==> config.mk <==
export PLATFORM = ihp-sg13g2
export DESIGN_NAME = mod_147_rx_decode_flat
export DESIGN_NICKNAME = d
export VERILOG_FILES = /design/src/rtl/mod_147_rx_decode_if.sv /design/src/rtl/mod_147_rx_decode.sv /design/src/flat_wrapper.sv
export SDC_FILE = /design/constraint.sdc
export NUM_CORES = 1
export LEC_CHECK = 0
export BUFFER_PORTS_ARGS = -buffer_cell sg13g2_buf_2
export CAP_MARGIN = 20
export CELL_PAD_IN_SITES_DETAIL_PLACEMENT = 0
export CELL_PAD_IN_SITES_GLOBAL_PLACEMENT = 1
export CORE_MARGIN = 22
export CORE_UTILIZATION = 49
export CTS_BUF_LIST = sg13g2_buf_4 sg13g2_buf_8
export DETAILED_ROUTE_END_ITERATION = 12
export PLACE_DENSITY = 0.86
export RECOVER_POWER = 100
export SYNTH_ARGS = -nofsm -noshare
export SYNTH_HDL_FRONTEND = slang
export SYNTH_SLANG_ARGS = --single-unit
==> constraint.sdc <==
create_clock -name clk -period 1.85 [get_ports clk]
set_clock_uncertainty 0.05 [all_clocks]
set_input_delay 0 -clock clk [delete_from_list [all_inputs] [get_ports clk]]
set_output_delay 0 -clock clk [all_outputs]
set_load 0.05 [all_outputs]
==> src/rtl/mod_147_rx_decode_if.sv <==
`default_nettype none
// ============================================================================
//  Module      : mod_147_rx_decode_if
//  Description : Symbol-in / MII-out bundle for the 10BASE-T1S PCS receive
//                symbol decoder. master = symbol source and MII consumer,
//                slave = decoder.
//  Revision    : 1.0  initial release
// ============================================================================
interface mod_147_rx_decode_if;
  logic [4:0] rx_sym;
  logic       rx_sym_valid;
  logic [1:0] rx_cmd;
  logic       RX_DV;
  logic [3:0] RXD;
  logic       RX_ER;
  logic       CRS;
  logic [7:0] sym_err_cnt;

  modport master (
    output rx_sym, rx_sym_valid,
    input  rx_cmd, RX_DV, RXD, RX_ER, CRS, sym_err_cnt
  );

  modport slave (
    input  rx_sym, rx_sym_valid,
    output rx_cmd, RX_DV, RXD, RX_ER, CRS, sym_err_cnt
  );
endinterface
`default_nettype wire

==> src/rtl/mod_147_rx_decode.sv <==
`default_nettype none
// ============================================================================
//  Module      : mod_147_rx_decode
//  Description : 10BASE-T1S PCS receive symbol decoder. Recovers frames
//                (SYNC,SYNC,SSD,data,ESD,ESDOK), decodes idle command symbols
//                and drives the registered MII receive outputs.
//                Optional macro RX_SYM_ERR_CNT_EN enables the saturating
//                invalid-symbol counter on sym_err_cnt (otherwise tied to 0).
//  Revision    : 1.0  initial release
// ============================================================================
module mod_147_rx_decode #(
  parameter int CMD_REPEAT    = 2,
  parameter int SILENCE_ABORT = 2
) (
  input  wire logic          clk,
  input  wire logic          pcs_reset,
  mod_147_rx_decode_if.slave rx_if
);

  localparam logic [4:0] c_sym_silence = 5'b11111;
  localparam logic [4:0] c_sym_sync    = 5'b11000;
  localparam logic [4:0] c_sym_ssd     = 5'b10001;
  localparam logic [4:0] c_sym_esd     = 5'b01101;
  localparam logic [4:0] c_sym_esdok   = 5'b00111;
  localparam logic [4:0] c_sym_beacon  = 5'b11001;
  localparam logic [4:0] c_sym_commit  = 5'b00100;
  localparam logic [4:0] c_sym_hbeat   = 5'b01000;

  localparam logic [1:0] c_cmd_beacon  = 2'b00;
  localparam logic [1:0] c_cmd_commit  = 2'b01;
  localparam logic [1:0] c_cmd_hbeat   = 2'b10;
  localparam logic [1:0] c_cmd_none    = 2'b11;

  localparam logic [2:0] c_cmd_repeat  = 3'(CMD_REPEAT);
  localparam logic [2:0] c_sil_abort   = 3'(SILENCE_ABORT);

  localparam logic [2:0] c_st_idle     = 3'd0;
  localparam logic [2:0] c_st_sync1    = 3'd1;
  localparam logic [2:0] c_st_sync2    = 3'd2;
  localparam logic [2:0] c_st_data     = 3'd3;
  localparam logic [2:0] c_st_esd_seen = 3'd4;

  logic [2:0] r_state,    w_state_nxt;
  logic [2:0] r_cmd_cnt,  w_cmd_cnt_nxt;
  logic [1:0] r_last_cmd, w_last_cmd_nxt;
  logic [2:0] r_sil_cnt,  w_sil_cnt_nxt;
  logic [1:0] r_rx_cmd,   w_rx_cmd_nxt;
  logic       r_rx_dv,    w_rx_dv_nxt;
  logic [3:0] r_rxd,      w_rxd_nxt;
  logic       r_rx_er,    w_rx_er_nxt;
  logic       r_crs,      w_crs_nxt;

  logic       w_is_data;
  logic [3:0] w_nibble;
  logic       w_is_cmd;
  logic [1:0] w_cmd_code;
  logic [2:0] w_sil_inc;
  logic       w_strobe;
  logic [4:0] w_sym;

  assign w_strobe  = rx_if.rx_sym_valid;
  assign w_sym     = rx_if.rx_sym;
  assign w_sil_inc = r_sil_cnt + 3'd1;

  // Classify the incoming symbol as 4B/5B data or command
  always_comb begin
    w_is_data  = 1'b1;
    w_nibble   = 4'h0;
    w_is_cmd   = 1'b0;
    w_cmd_code = c_cmd_none;
    case (w_sym)
      5'b11110: w_nibble = 4'h0;
      5'b01001: w_nibble = 4'h1;
      5'b10100: w_nibble = 4'h2;
      5'b10101: w_nibble = 4'h3;
      5'b01010: w_nibble = 4'h4;
      5'b01011: w_nibble = 4'h5;
      5'b01110: w_nibble = 4'h6;
      5'b01111: w_nibble = 4'h7;
      5'b10010: w_nibble = 4'h8;
      5'b10011: w_nibble = 4'h9;
      5'b10110: w_nibble = 4'hA;
      5'b10111: w_nibble = 4'hB;
      5'b11010: w_nibble = 4'hC;
      5'b11011: w_nibble = 4'hD;
      5'b11100: w_nibble = 4'hE;
      5'b11101: w_nibble = 4'hF;
      default:  w_is_data = 1'b0;
    endcase
    case (w_sym)
      c_sym_beacon: begin w_is_cmd = 1'b1; w_cmd_code = c_cmd_beacon; end
      c_sym_commit: begin w_is_cmd = 1'b1; w_cmd_code = c_cmd_commit; end
      c_sym_hbeat:  begin w_is_cmd = 1'b1; w_cmd_code = c_cmd_hbeat;  end
      default:      ;
    endcase
  end

  // State register; reset always restarts the receiver in IDLE
  always_ff @(posedge clk or posedge pcs_reset) begin
    if (pcs_reset) r_state <= c_st_idle;
    else           r_state <= w_state_nxt;
  end

  // Next-state decode, advancing only on symbol strobes
  always_comb begin
    w_state_nxt = r_state;
    if (w_strobe) begin
      case (r_state)
        c_st_idle:     if (w_sym == c_sym_sync) w_state_nxt = c_st_sync1;
        c_st_sync1:    w_state_nxt = (w_sym == c_sym_sync) ? c_st_sync2 : c_st_idle;
        c_st_sync2: begin
          if (w_sym == c_sym_ssd)       w_state_nxt = c_st_data;
          else if (w_sym != c_sym_sync) w_state_nxt = c_st_idle;
        end
        c_st_data: begin
          if (w_sym == c_sym_esd) w_state_nxt = c_st_esd_seen;
          else if (w_sym == c_sym_silence && w_sil_inc == c_sil_abort)
            w_state_nxt = c_st_idle;
        end
        c_st_esd_seen: w_state_nxt = c_st_idle;
        default:       w_state_nxt = c_st_idle;
      endcase
    end
  end

  // Next values of outputs and counters; everything holds between strobes
  always_comb begin
    w_rx_cmd_nxt   = r_rx_cmd;
    w_rx_dv_nxt    = r_rx_dv;
    w_rxd_nxt      = r_rxd;
    w_rx_er_nxt    = r_rx_er;
    w_crs_nxt      = r_crs;
    w_cmd_cnt_nxt  = r_cmd_cnt;
    w_last_cmd_nxt = r_last_cmd;
    w_sil_cnt_nxt  = r_sil_cnt;
    if (w_strobe) begin
      case (r_state)
        c_st_idle: begin
          w_rx_dv_nxt = 1'b0;
          w_rx_er_nxt = 1'b0;
          if (w_is_cmd) begin
            // A zero count means no command run is in progress
            if (r_cmd_cnt != 3'd0 && w_cmd_code == r_last_cmd)
              w_cmd_cnt_nxt = (r_cmd_cnt == 3'd7) ? 3'd7 : r_cmd_cnt + 3'd1;
            else
              w_cmd_cnt_nxt = 3'd1;
            w_last_cmd_nxt = w_cmd_code;
            w_rx_cmd_nxt   = (w_cmd_cnt_nxt >= c_cmd_repeat) ? w_cmd_code : c_cmd_none;
          end else begin
            w_cmd_cnt_nxt = 3'd0;
            w_rx_cmd_nxt  = c_cmd_none;
            if (w_sym == c_sym_sync) w_crs_nxt = 1'b1;
          end
        end
        c_st_sync1: if (w_sym != c_sym_sync) w_crs_nxt = 1'b0;
        c_st_sync2: begin
          w_sil_cnt_nxt = 3'd0;
          if (w_sym != c_sym_sync && w_sym != c_sym_ssd) w_crs_nxt = 1'b0;
        end
        c_st_data: begin
          if (w_is_data) begin
            w_rx_dv_nxt   = 1'b1;
            w_rxd_nxt     = w_nibble;
            w_rx_er_nxt   = 1'b0;
            w_sil_cnt_nxt = 3'd0;
          end else if (w_sym == c_sym_esd) begin
            w_rx_dv_nxt   = 1'b0;
            w_rx_er_nxt   = 1'b0;
            w_sil_cnt_nxt = 3'd0;
          end else if (w_sym == c_sym_silence && w_sil_inc == c_sil_abort) begin
            w_rx_dv_nxt   = 1'b0;
            w_rx_er_nxt   = 1'b0;
            w_crs_nxt     = 1'b0;
            w_sil_cnt_nxt = 3'd0;
          end else begin
            // Errored nibble: RXD keeps the last good value
            w_rx_dv_nxt   = 1'b1;
            w_rx_er_nxt   = 1'b1;
            w_sil_cnt_nxt = (w_sym == c_sym_silence) ? w_sil_inc : 3'd0;
          end
        end
        c_st_esd_seen: begin
          w_rx_dv_nxt = 1'b0;
          w_crs_nxt   = 1'b0;
          w_rx_er_nxt = (w_sym != c_sym_esdok);
        end
        default: ;
      endcase
    end
  end

  // Output and counter registers
  always_ff @(posedge clk or posedge pcs_reset) begin
    if (pcs_reset) begin
      r_rx_cmd   <= c_cmd_none;
      r_rx_dv    <= 1'b0;
      r_rxd      <= 4'h0;
      r_rx_er    <= 1'b0;
      r_crs      <= 1'b0;
      r_cmd_cnt  <= 3'd0;
      r_last_cmd <= c_cmd_none;
      r_sil_cnt  <= 3'd0;
    end else begin
      r_rx_cmd   <= w_rx_cmd_nxt;
      r_rx_dv    <= w_rx_dv_nxt;
      r_rxd      <= w_rxd_nxt;
      r_rx_er    <= w_rx_er_nxt;
      r_crs      <= w_crs_nxt;
      r_cmd_cnt  <= w_cmd_cnt_nxt;
      r_last_cmd <= w_last_cmd_nxt;
      r_sil_cnt  <= w_sil_cnt_nxt;
    end
  end

  assign rx_if.rx_cmd = r_rx_cmd;
  assign rx_if.RX_DV  = r_rx_dv;
  assign rx_if.RXD    = r_rxd;
  assign rx_if.RX_ER  = r_rx_er;
  assign rx_if.CRS    = r_crs;

`ifdef RX_SYM_ERR_CNT_EN
  logic       w_is_ctrl;
  logic       w_is_invalid;
  logic [7:0] r_sym_err_cnt;

  assign w_is_ctrl    = (w_sym == c_sym_silence) || (w_sym == c_sym_sync) ||
                        (w_sym == c_sym_ssd) || (w_sym == c_sym_esd) ||
                        (w_sym == c_sym_esdok);
  assign w_is_invalid = !(w_is_data || w_is_cmd || w_is_ctrl);

  // Saturating count of invalid codes seen in any state
  always_ff @(posedge clk or posedge pcs_reset) begin
    if (pcs_reset)
      r_sym_err_cnt <= 8'd0;
    else if (w_strobe && w_is_invalid && r_sym_err_cnt != 8'hFF)
      r_sym_err_cnt <= r_sym_err_cnt + 8'd1;
  end

  assign rx_if.sym_err_cnt = r_sym_err_cnt;
`else
  assign rx_if.sym_err_cnt = 8'd0;
`endif

endmodule
`default_nettype wire
==> src/flat_wrapper.sv <==
// flat-port wrapper written by rule: the top's interface ports become plain ports
module mod_147_rx_decode_flat 
#(
  parameter int CMD_REPEAT    = 2,
  parameter int SILENCE_ABORT = 2
)
  (clk, pcs_reset, rx_if_rx_sym, rx_if_rx_sym_valid, rx_if_rx_cmd, rx_if_RX_DV, rx_if_RXD, rx_if_RX_ER, rx_if_CRS, rx_if_sym_err_cnt);
  mod_147_rx_decode_if rx_if_i ();
  input  wire logic clk;
  input  wire logic pcs_reset;
  input wire logic [$bits(rx_if_i.rx_sym)-1:0] rx_if_rx_sym;
  input wire logic [$bits(rx_if_i.rx_sym_valid)-1:0] rx_if_rx_sym_valid;
  output wire logic [$bits(rx_if_i.rx_cmd)-1:0] rx_if_rx_cmd;
  output wire logic [$bits(rx_if_i.RX_DV)-1:0] rx_if_RX_DV;
  output wire logic [$bits(rx_if_i.RXD)-1:0] rx_if_RXD;
  output wire logic [$bits(rx_if_i.RX_ER)-1:0] rx_if_RX_ER;
  output wire logic [$bits(rx_if_i.CRS)-1:0] rx_if_CRS;
  output wire logic [$bits(rx_if_i.sym_err_cnt)-1:0] rx_if_sym_err_cnt;
  assign rx_if_i.rx_sym = rx_if_rx_sym;
  assign rx_if_i.rx_sym_valid = rx_if_rx_sym_valid;
  assign rx_if_rx_cmd = rx_if_i.rx_cmd;
  assign rx_if_RX_DV = rx_if_i.RX_DV;
  assign rx_if_RXD = rx_if_i.RXD;
  assign rx_if_RX_ER = rx_if_i.RX_ER;
  assign rx_if_CRS = rx_if_i.CRS;
  assign rx_if_sym_err_cnt = rx_if_i.sym_err_cnt;
  mod_147_rx_decode #(.CMD_REPEAT(CMD_REPEAT), .SILENCE_ABORT(SILENCE_ABORT)) u_core (.clk(clk), .pcs_reset(pcs_reset), .rx_if(rx_if_i));
endmodule
* After elaboration in Yosys (flattened, before gate mapping)
Index checks and enable logic that the tools add are counted.
Storage, ports and cells: output and inout port bits 17, bits in registers 20, word-level logic and storage cells 112, bits of input ports 8
Operators by class: multiplexer cells 38, eq/ne operators 42, $add $sub $neg 2, order comparisons 1, reductions and logical operators 20
Operator list (count):
- $eq A5 B5 Y1 const B | 15
- $pmux W4 S15 | 1
- $mux W3 | 15
- $eq A5 B4 Y1 const B | 7
- $reduce_or A16 Y1 | 1
- $mux W1 | 13
- $pmux W3 S4 | 1
- $ne A5 B5 Y1 const B | 2
- $eq A3 B2 Y1 const B | 3
- $reduce_and A9 Y1 | 1
- $ne A2 B1 Y1 const B | 4
- $reduce_and A2 Y1 | 4
- $add A3 B1 Y3 const B | 2
- $eq A3 B3 Y1 const B | 2
- $mux W2 | 3
- $ne A2 B2 Y1 const B | 3
- $ne A3 B1 Y1 const B | 2
- $pmux W2 S3 | 1
- $pmux W3 S2 | 1
- $reduce_and A3 Y1 | 2
- $reduce_bool A3 Y1 | 2
- $eq A5 B3 Y1 const B | 1
- $ne A5 B3 Y1 const B | 1
- $pmux W1 S5 | 1
- other kinds (12) | 15

* Longest topological paths before layout
Gate-level depths: netlist of run 1.
word-level depth 11, gate-level depth with buffers 7, depth with buffers taken out 5

* Worst setup path before layout of run 1
OpenSTA, ideal clock, no wires.
path type register -> register, from reg u_core.r_sil_cnt[0], to reg u_core.r_state[0], setup time 0.122 ns, stages on the path, launching flop included 6, data required time 1.678 ns, period minus slack after synthesis 1.094 ns, buffers on the path 0, arrival time 0.922 ns, path slack 0.756 ns, path through dfrbpq_1 inv_1 nor4_2 o21ai_1 a221oi_1 mux2_1
Between the ends: word-level cells in the longest chain between the ends 5
RTL lines:
- from (decl) | RTL line mod_147_rx_decode.sv:46 | logic [2:0] r_sil_cnt, w_sil_cnt_nxt;
- from (signal assigned) | RTL line mod_147_rx_decode.sv:211 | r_sil_cnt <= w_sil_cnt_nxt;
- $add A3 B1 Y3 | RTL line mod_147_rx_decode.sv:63 | assign w_sil_inc = r_sil_cnt + 3'd1;
- $eq A3 B2 Y1 | RTL line mod_147_rx_decode.sv:117 | else if (w_sym == c_sym_silence && w_sil_inc == c_sil_abort)
- $logic_and A1 B1 Y1 | RTL line mod_147_rx_decode.sv:117
- $ne A3 B1 Y1 (no source line)
- $reduce_and A4 Y1 (no source line)
- to (signal assigned) | RTL line mod_147_rx_decode.sv:100 | if (pcs_reset) r_state <= c_st_idle;
- to (signal assigned) | RTL line mod_147_rx_decode.sv:101 | else r_state <= w_state_nxt;
- to (decl) | RTL line mod_147_rx_decode.sv:43 | logic [2:0] r_state, w_state_nxt;
No other way between the ends. A chain may end at the register's enable or synchronous reset.

* Final worst setup path of run 1
Ends and elaborated chain as after synthesis.

==> metrics, run 1 <==
status finished clean; Taps Inserted 0; Die Y 116 um; register area share after synthesis 0.387; setup violators final 0; grt ovf 0; core area 0.00487 mm2; CP delay by family, top compound AO/OA/AOI/OAI gates; Yosys reg bits 20; CTS tree built; Vias/cell 6.09; Max Clk Rate 785 MHz; Tot GR Track Use 0.0472; fin cells 195; worst path bufs/invs 1; R2R setup slack 0.58 ns; Setup Buffers After CTS 0; Worst path max stage delay 0.26 ns; drt drc 0; root buffer cell buf_4; Initial Utilization 0.520; synth unique cells 34; Leakage 144 nW; worst setup margin 0.577 ns; Max Cap Viol 0; slowest CP cell a221oi_1; # IOs 25; # diodes 0; area grow syn2layout 5.88%; Worst-Skew Late Latency 0.19 ns; HPWL after DPL 3480 um; Post-DRT Antenna Nets 0; GP Congestion 0.543; worst min-delay path class primary input to register; PD cells 443 mW/mm2; crit path max fanout 5; Worst VDD drop 2570 uV; TritonRoute pass-1 iters 4; clock buffer depth 2; cell row count 18; WS Path Type register to register; number of fill cells 292; Final Max Tran Viols 0; pre-CTS WS 0.519 ns; vias in the first global route 1218; final total power 0.00119 W; CP required 1.87 ns; ys flop type dfrbpq_1; final WL 4300 um; dpl cells 189; worst slew margin relative to its limit 0.899; RSZ-0062 raised after global routing false; Mapped Area 0.00253 mm2; layout cell share with drive strength beyond 1 0.0769; initial antenna violation count 0; Port-buffer cells 16; pins over their fanout limit 0; Reg clk slew, reported paths 0.04 ns; detailed-route via count 1187; pin count of the biggest net entering global routing 9; WP data arrival 1.30 ns; first-pass GRT wire length 7300 um; worst slew pin tran 0.253 ns; CTS H-tree depth 2; CTS Buf Count 5; fin crit share 0.688; hold_buf cts 1; DIE WIDTH 116 um; routed len/inst 22.1 um; type of origin of the critical path register; mean post-synth cell area 14.6 um2; die footprint 0.0134 mm2; worst path cell trace inv_1 > nor4_1 > o21ai_1 > a221oi_1 > mux2_1; Hold WS 0.0603 ns; Layout Nets 205; crit end category register; Mapped Cells 173; CTS Sinks 20; min Tclk post-route 1.27 ns; Yosys warnings 1; cts repair resizes 0; Final Hold Fails 0; DR iter-0 viols 76; setup TNS 0 ns
-- per-layer routing --
metal | up-vias | wire length (um) | global-route usage
Metal5 | - | 0 | 0
Metal4 | 0 | 59 | 0
Metal3 | 20 | 1900 | 0.0755
Metal2 | 525 | 2340 | 0.119
Metal1 | 642 | - | -
-- per-stage QoR --
stage / utilization / area (um2)
floorplan: - / 2580
global placement: 0.538 / 2620
detailed placement: 0.538 / 2620
CTS: 0.556 / 2710
global route: 0.551 / 2680
finish: 0.551 / 2680
-- report_power, final --
part,internal [W],switching (W)
Combinational,0.000104,0.000183
Sequential,0.000678,0.0000336
Clock,0.0000991,0.0000888
Total,0.000881,0.000306
-- state kept, by name, summed over array words and instances (netlist names) --
signal               cells
u_core.r_cmd_cnt         3
u_core.r_last_cmd        2
u_core.r_sil_cnt         3
u_core.r_state           3
u_core.rx_if.CRS         1
u_core.rx_if.RXD         4
u_core.rx_if.RX_DV       1
u_core.rx_if.RX_ER       1
u_core.rx_if.rx_cmd      2
-- cells in the final DEF, fill, tap and decap left out, drive strengths merged, types with 4 or more instances in the layout --
| cell type | n |
|---|---|
| nand4 | 4 |
| tielo | 8 |
| mux2 | 8 |
| o21ai | 14 |
| nor3 | 6 |
| inv | 10 |
| nor2b | 9 |
| and2 | 5 |
| a22oi | 5 |
| dfrbpq | 20 |
| xor2 | 4 |
| nand3 | 13 |
| a21oi | 7 |
| nor2 | 12 |
| nand2 | 13 |
| buf | 30 |
| a21o | 4 |
-- cells in the mapped netlist (2+ instances only) --
cell,count,area share
xnor2_1,3,0.017
xor2_1,4,0.023
or2_1,3,0.011
buf_1,11,0.032
buf_8,3,0.028
nor3_1,5,0.018
or3_1,3,0.015
a22oi_1,5,0.021
nand4_1,4,0.017
nand2_1,12,0.034
mux2_1,8,0.057
a21o_1,4,0.020
a21oi_1,7,0.025
nand2b_1,3,0.011
nand3_1,13,0.047
dfrbpq_1,20,0.39
nand3b_1,3,0.015
inv_1,10,0.022
nor2b_1,9,0.032
o21ai_1,14,0.050
nor2_1,11,0.032
or4_1,2,0.011
and2_1,5,0.018
-- worst reg2reg max path, delay by kind of cell (launching register included) --
kind | cells | stage delay (ns)
AO/OA/AOI/OAI | 2 | 0.42
flip-flops | 1 | 0.22
AND/OR/NAND/NOR | 1 | 0.21
multiplexers | 1 | 0.21
buffers and inverters | 1 | 0.06
-- logic make-up after synthesis --
| kind of cell | Yosys count | share of synthesized area |
|---|---|---|
| AOI/OAI and AO/OA | 31 | 0.123 |
| and+or+nand+nor | 80 | 0.300 |
| muxes | 8 | 0.0574 |
| xor gates and xnor gates | 7 | 0.0401 |
| other | 1 | 0.00287 |
| DFF | 20 | 0.387 |
| buffers and inverters | 26 | 0.0903 |
-- area by class of cell --
| class | count | area [um2] | share of cell area |
|---|---|---|---|
| multi-input cells | 126 | 1300 | 0.487 |
| clock buffers | 5 | 72.6 | 0.0271 |
| repair buffers | 26 | 210 | 0.0785 |
| tie cells | 8 | 58.1 | 0.0217 |
| inverters | 10 | 54.4 | 0.0203 |
| flip-flops and latches | 20 | 980 | 0.366 |
-- final timing paths --
kind | cells after the start | startpoint | end
worst min-delay path | 3 | rx_if_rx_sym[3] | u_core.rx_if.RXD[2]
max in group asynchronous | 3 | pcs_reset | u_core.rx_if.RXD[1]
worst max register to register | 5 | u_core.r_sil_cnt[0] | u_core.r_state[0]
min in group asynchronous | 2 | pcs_reset | u_core.rx_if.RX_ER
worst min register to register | 2 | u_core.rx_if.rx_cmd[0] | u_core.rx_if.rx_cmd[0]
worst max-delay path | 5 | u_core.r_sil_cnt[0] | u_core.r_state[0]
Note: power is estimated with default switching activity, not from simulation.
==> run 2, diff against run 1 <==
--- a/config.mk
+++ b/config.mk
@@ -10,10 +10,10 @@
 export CELL_PAD_IN_SITES_DETAIL_PLACEMENT = 0
 export CELL_PAD_IN_SITES_GLOBAL_PLACEMENT = 1
 export CORE_MARGIN = 22
-export CORE_UTILIZATION = 49
+export CORE_UTILIZATION = 45
 export CTS_BUF_LIST = sg13g2_buf_4 sg13g2_buf_8
 export DETAILED_ROUTE_END_ITERATION = 12
-export PLACE_DENSITY = 0.86
+export PLACE_DENSITY = 0.8
 export RECOVER_POWER = 100
 export SYNTH_ARGS = -nofsm -noshare
 export SYNTH_HDL_FRONTEND = slang
==> constraint.sdc (replaced) <==
create_clock -name clk -period 1.2 [get_ports clk]
set_clock_uncertainty 0.05 [all_clocks]
set_input_delay 0 -clock clk [delete_from_list [all_inputs] [get_ports clk]]
set_output_delay 0 -clock clk [all_outputs]
set_load 0.05 [all_outputs]
==> run 2 against run 1 <==
  * Global-route usage up 0.092 points
  * Sequential share of layout area down 1.0 points
  * Cell area up 3.0%
  * Non-clock buffer count up 9
  * Cell count up 4.6%
  * Via count up 9.8%
  * Wire length up 7.6%
  * Register-to-register slack worse by 0.52 ns
  * Clock-buffer cell count unchanged
  * Critical path depth unchanged
  * Highest routed layer unchanged
==> metrics, run 2 (synthesis results as in run 1) <==
status finished clean; PD cells 672 mW/mm2 (+52%); worst setup margin 0.0601 ns (-0.516 ns); Stages on worst setup path 5 (unchanged); WS Path Type register to register; Taps Inserted 0 (unchanged); Tot GR Track Use 0.0481 (+0.000916); # diodes 0 (unchanged); Seq pwr share 0.597 (-0.003); fin crit share 0.950 (+0.262); most frequent cells in the layout buf_1 (25), dfrbpq_1 (19), o21ai_1 (14); Post-DP Area 0.00269 mm2 (+2.6%); most common cell after layout, fill and taps aside buf_1; worst slew pin tran 0.221 ns (-0.0319 ns); clock power share 0.158 (about the same); type of origin of the critical path register; final core occ 0.513 (-0.0372); area grow syn2layout 9.10%; root buffer cell buf_4; DR iter-0 viols 112 (+47%); Layout Nets 214 (+4.4%); clock buffer depth 2 (unchanged); Int Pwr 0.00137 W (+55%); crit path max fanout 8 (+3); # IOs 25 (unchanged); routed len/inst 22.7 um (+2.9%); CP delay by family, top simple AND/OR/NAND/NOR gates; Max Cap Viol 0 (unchanged); cell row count 19 (+1); Die Y 119 um (+2.7%); CTS Sinks 20 (unchanged); Worst VDD drop 3650 uV (+42%); Switching Fraction 0.263 (+0.00526); GP Congestion 0.501 (-7.7%); Initial Utilization 0.471 (-0.0495); Vias/cell 6.39 (+4.9%); Switching Power 0.000488 W (+60%); pin count of the biggest net entering global routing 9 (unchanged); worst path cell trace or2_1 > nor2_1 > mux2_1 > or4_1 > a21o_1; max FFs per register 4 (unchanged); Setup Buffers After CTS 0 (unchanged); first-pass GRT wire length 7620 um (+4.3%); TritonRoute pass-1 iters 4 (unchanged); Leakage 173 nW (+20%); Final Max Tran Viols 0 (unchanged); WP data arrival 1.17 ns (-0.13 ns); CTS tree built; Worst-Skew Late Latency 0.19 ns (about the same); final WL 4630 um (+7.6%); worst reg2reg path depth 5 (unchanged); setup TNS 0 ns (unchanged); setup violators final 0 (unchanged); Final Hold Fails 0 (unchanged); Reg clk slew, reported paths 0.04 ns (about the same); min Tclk post-route 1.14 ns (-0.134 ns); CP required 1.23 ns (-0.64 ns); Port-buffer cells 16 (unchanged); initial antenna violation count 0 (unchanged); pins over their fanout limit 0 (unchanged); die footprint 0.0142 mm2 (+5.5%); drt drc 0 (unchanged); number of fill cells 325 (+11%); slowest CP cell dfrbpq_1; CTS Buf Count 5 (unchanged); Comb pwr share 0.244 (+0.002); HPWL after DPL 3690 um (+6.0%); RSZ-0062 raised after global routing true; Max Clk Rate 877 MHz (+12%); DIE WIDTH 119 um (+2.7%); grt ovf 0 (unchanged); layout cell share with drive strength beyond 1 0.0931 (+0.0162); Worst path max stage delay 0.26 ns (about the same); core area 0.00538 mm2 (+11%); detailed-route via count 1303 (+9.8%); worst slew margin relative to its limit 0.912 (+0.0127); Post-DRT Antenna Nets 0 (unchanged); worst min-delay path class primary input to asynchronous set/reset pin; CTS H-tree depth 2 (unchanged); pre-CTS WS 0.0534 ns (-0.466 ns); vias in the first global route 1298 (+6.6%); worst path bufs/invs 0 (-1); Design Area, Final 0.00276 mm2 (+3.0%); crit end category register
-- run 2: changes by cell type in the layout (fill, tap and decap cells not counted), sizes merged --
cell,before,now
buf,30,39
-- run 2: final timing paths --
path,startpoint,endpoint,slack [ns]
hold / removal,pcs_reset,u_core.r_sil_cnt[1],0.09
hold reg to reg,u_core.rx_if.rx_cmd[0],u_core.rx_if.rx_cmd[0],0.24
setup reg to reg,u_core.r_state[2],u_core.rx_if.CRS,0.06
min in group clk,rx_if_rx_sym[0],u_core.rx_if.RXD[0],0.14
setup / recovery,u_core.r_state[2],u_core.rx_if.CRS,0.06
max in group asynchronous,pcs_reset,u_core.rx_if.RXD[2],0.73
-- run 2: through the flow --
step / power (W) / instances / hold slack (ns)
3_3_place_gp: 0.00155 / 198 / 0.164
6_report: 0.00186 / 204 / 0.0916
5_1_grt: 0.00194 / 204 / 0.118
2_1_floorplan: 0.00145 / 180 / 0.0468
4_1_cts: 0.00186 / 204 / 0.0990
3_5_place_dp: 0.00157 / 198 / 0.169
-- run 2: layer usage --
layer   wire, um  share of wire  vias to the layer above  global-route usage
Metal2      2370           0.51                      597               0.125
Metal5         0              0                        -                   0
Metal1         -              -                      659                   -
Metal4       228          0.049                        0                   0
Metal3      2030           0.44                       47              0.0741
-- run 2: layout make-up --
cell class / instances / area [um2] / area share
clock buffer: 5 / 72.6 / 0.0263
inverter: 10 / 54.4 / 0.0197
multi-input combinational: 126 / 1320 / 0.476
sequential: 20 / 982 / 0.355
tie: 8 / 58.1 / 0.0210
timing repair buffer: 35 / 279 / 0.101
-- run 2: timing repair --
item | CTS | global route
gates resized for setup | 0 | 1
hold endpoints to repair | 1 | 0
hold buffers | 1 | 0
endpoints found under the setup margin | 0 | 4
-- run 2: power by group through the flow --
stage                     registers [W]  logic, W  clock network [W]
after global placement          0.00111  0.000445                  0
after global routing            0.00112  0.000497           0.000323
after detailed placement        0.00111  0.000454                  0
after CTS                       0.00110  0.000458           0.000302
after floorplan                 0.00116  0.000295                  0
final                           0.00111  0.000454           0.000294
-- run 2: worst reg2reg max path: cells and delay by family, from the launching register on --
kind	cells	stage delay [ns]
AND/OR/NAND/NOR	3	0.47
multiplexers	1	0.13
AO/OA/AOI/OAI	1	0.12
flip-flops	1	0.26
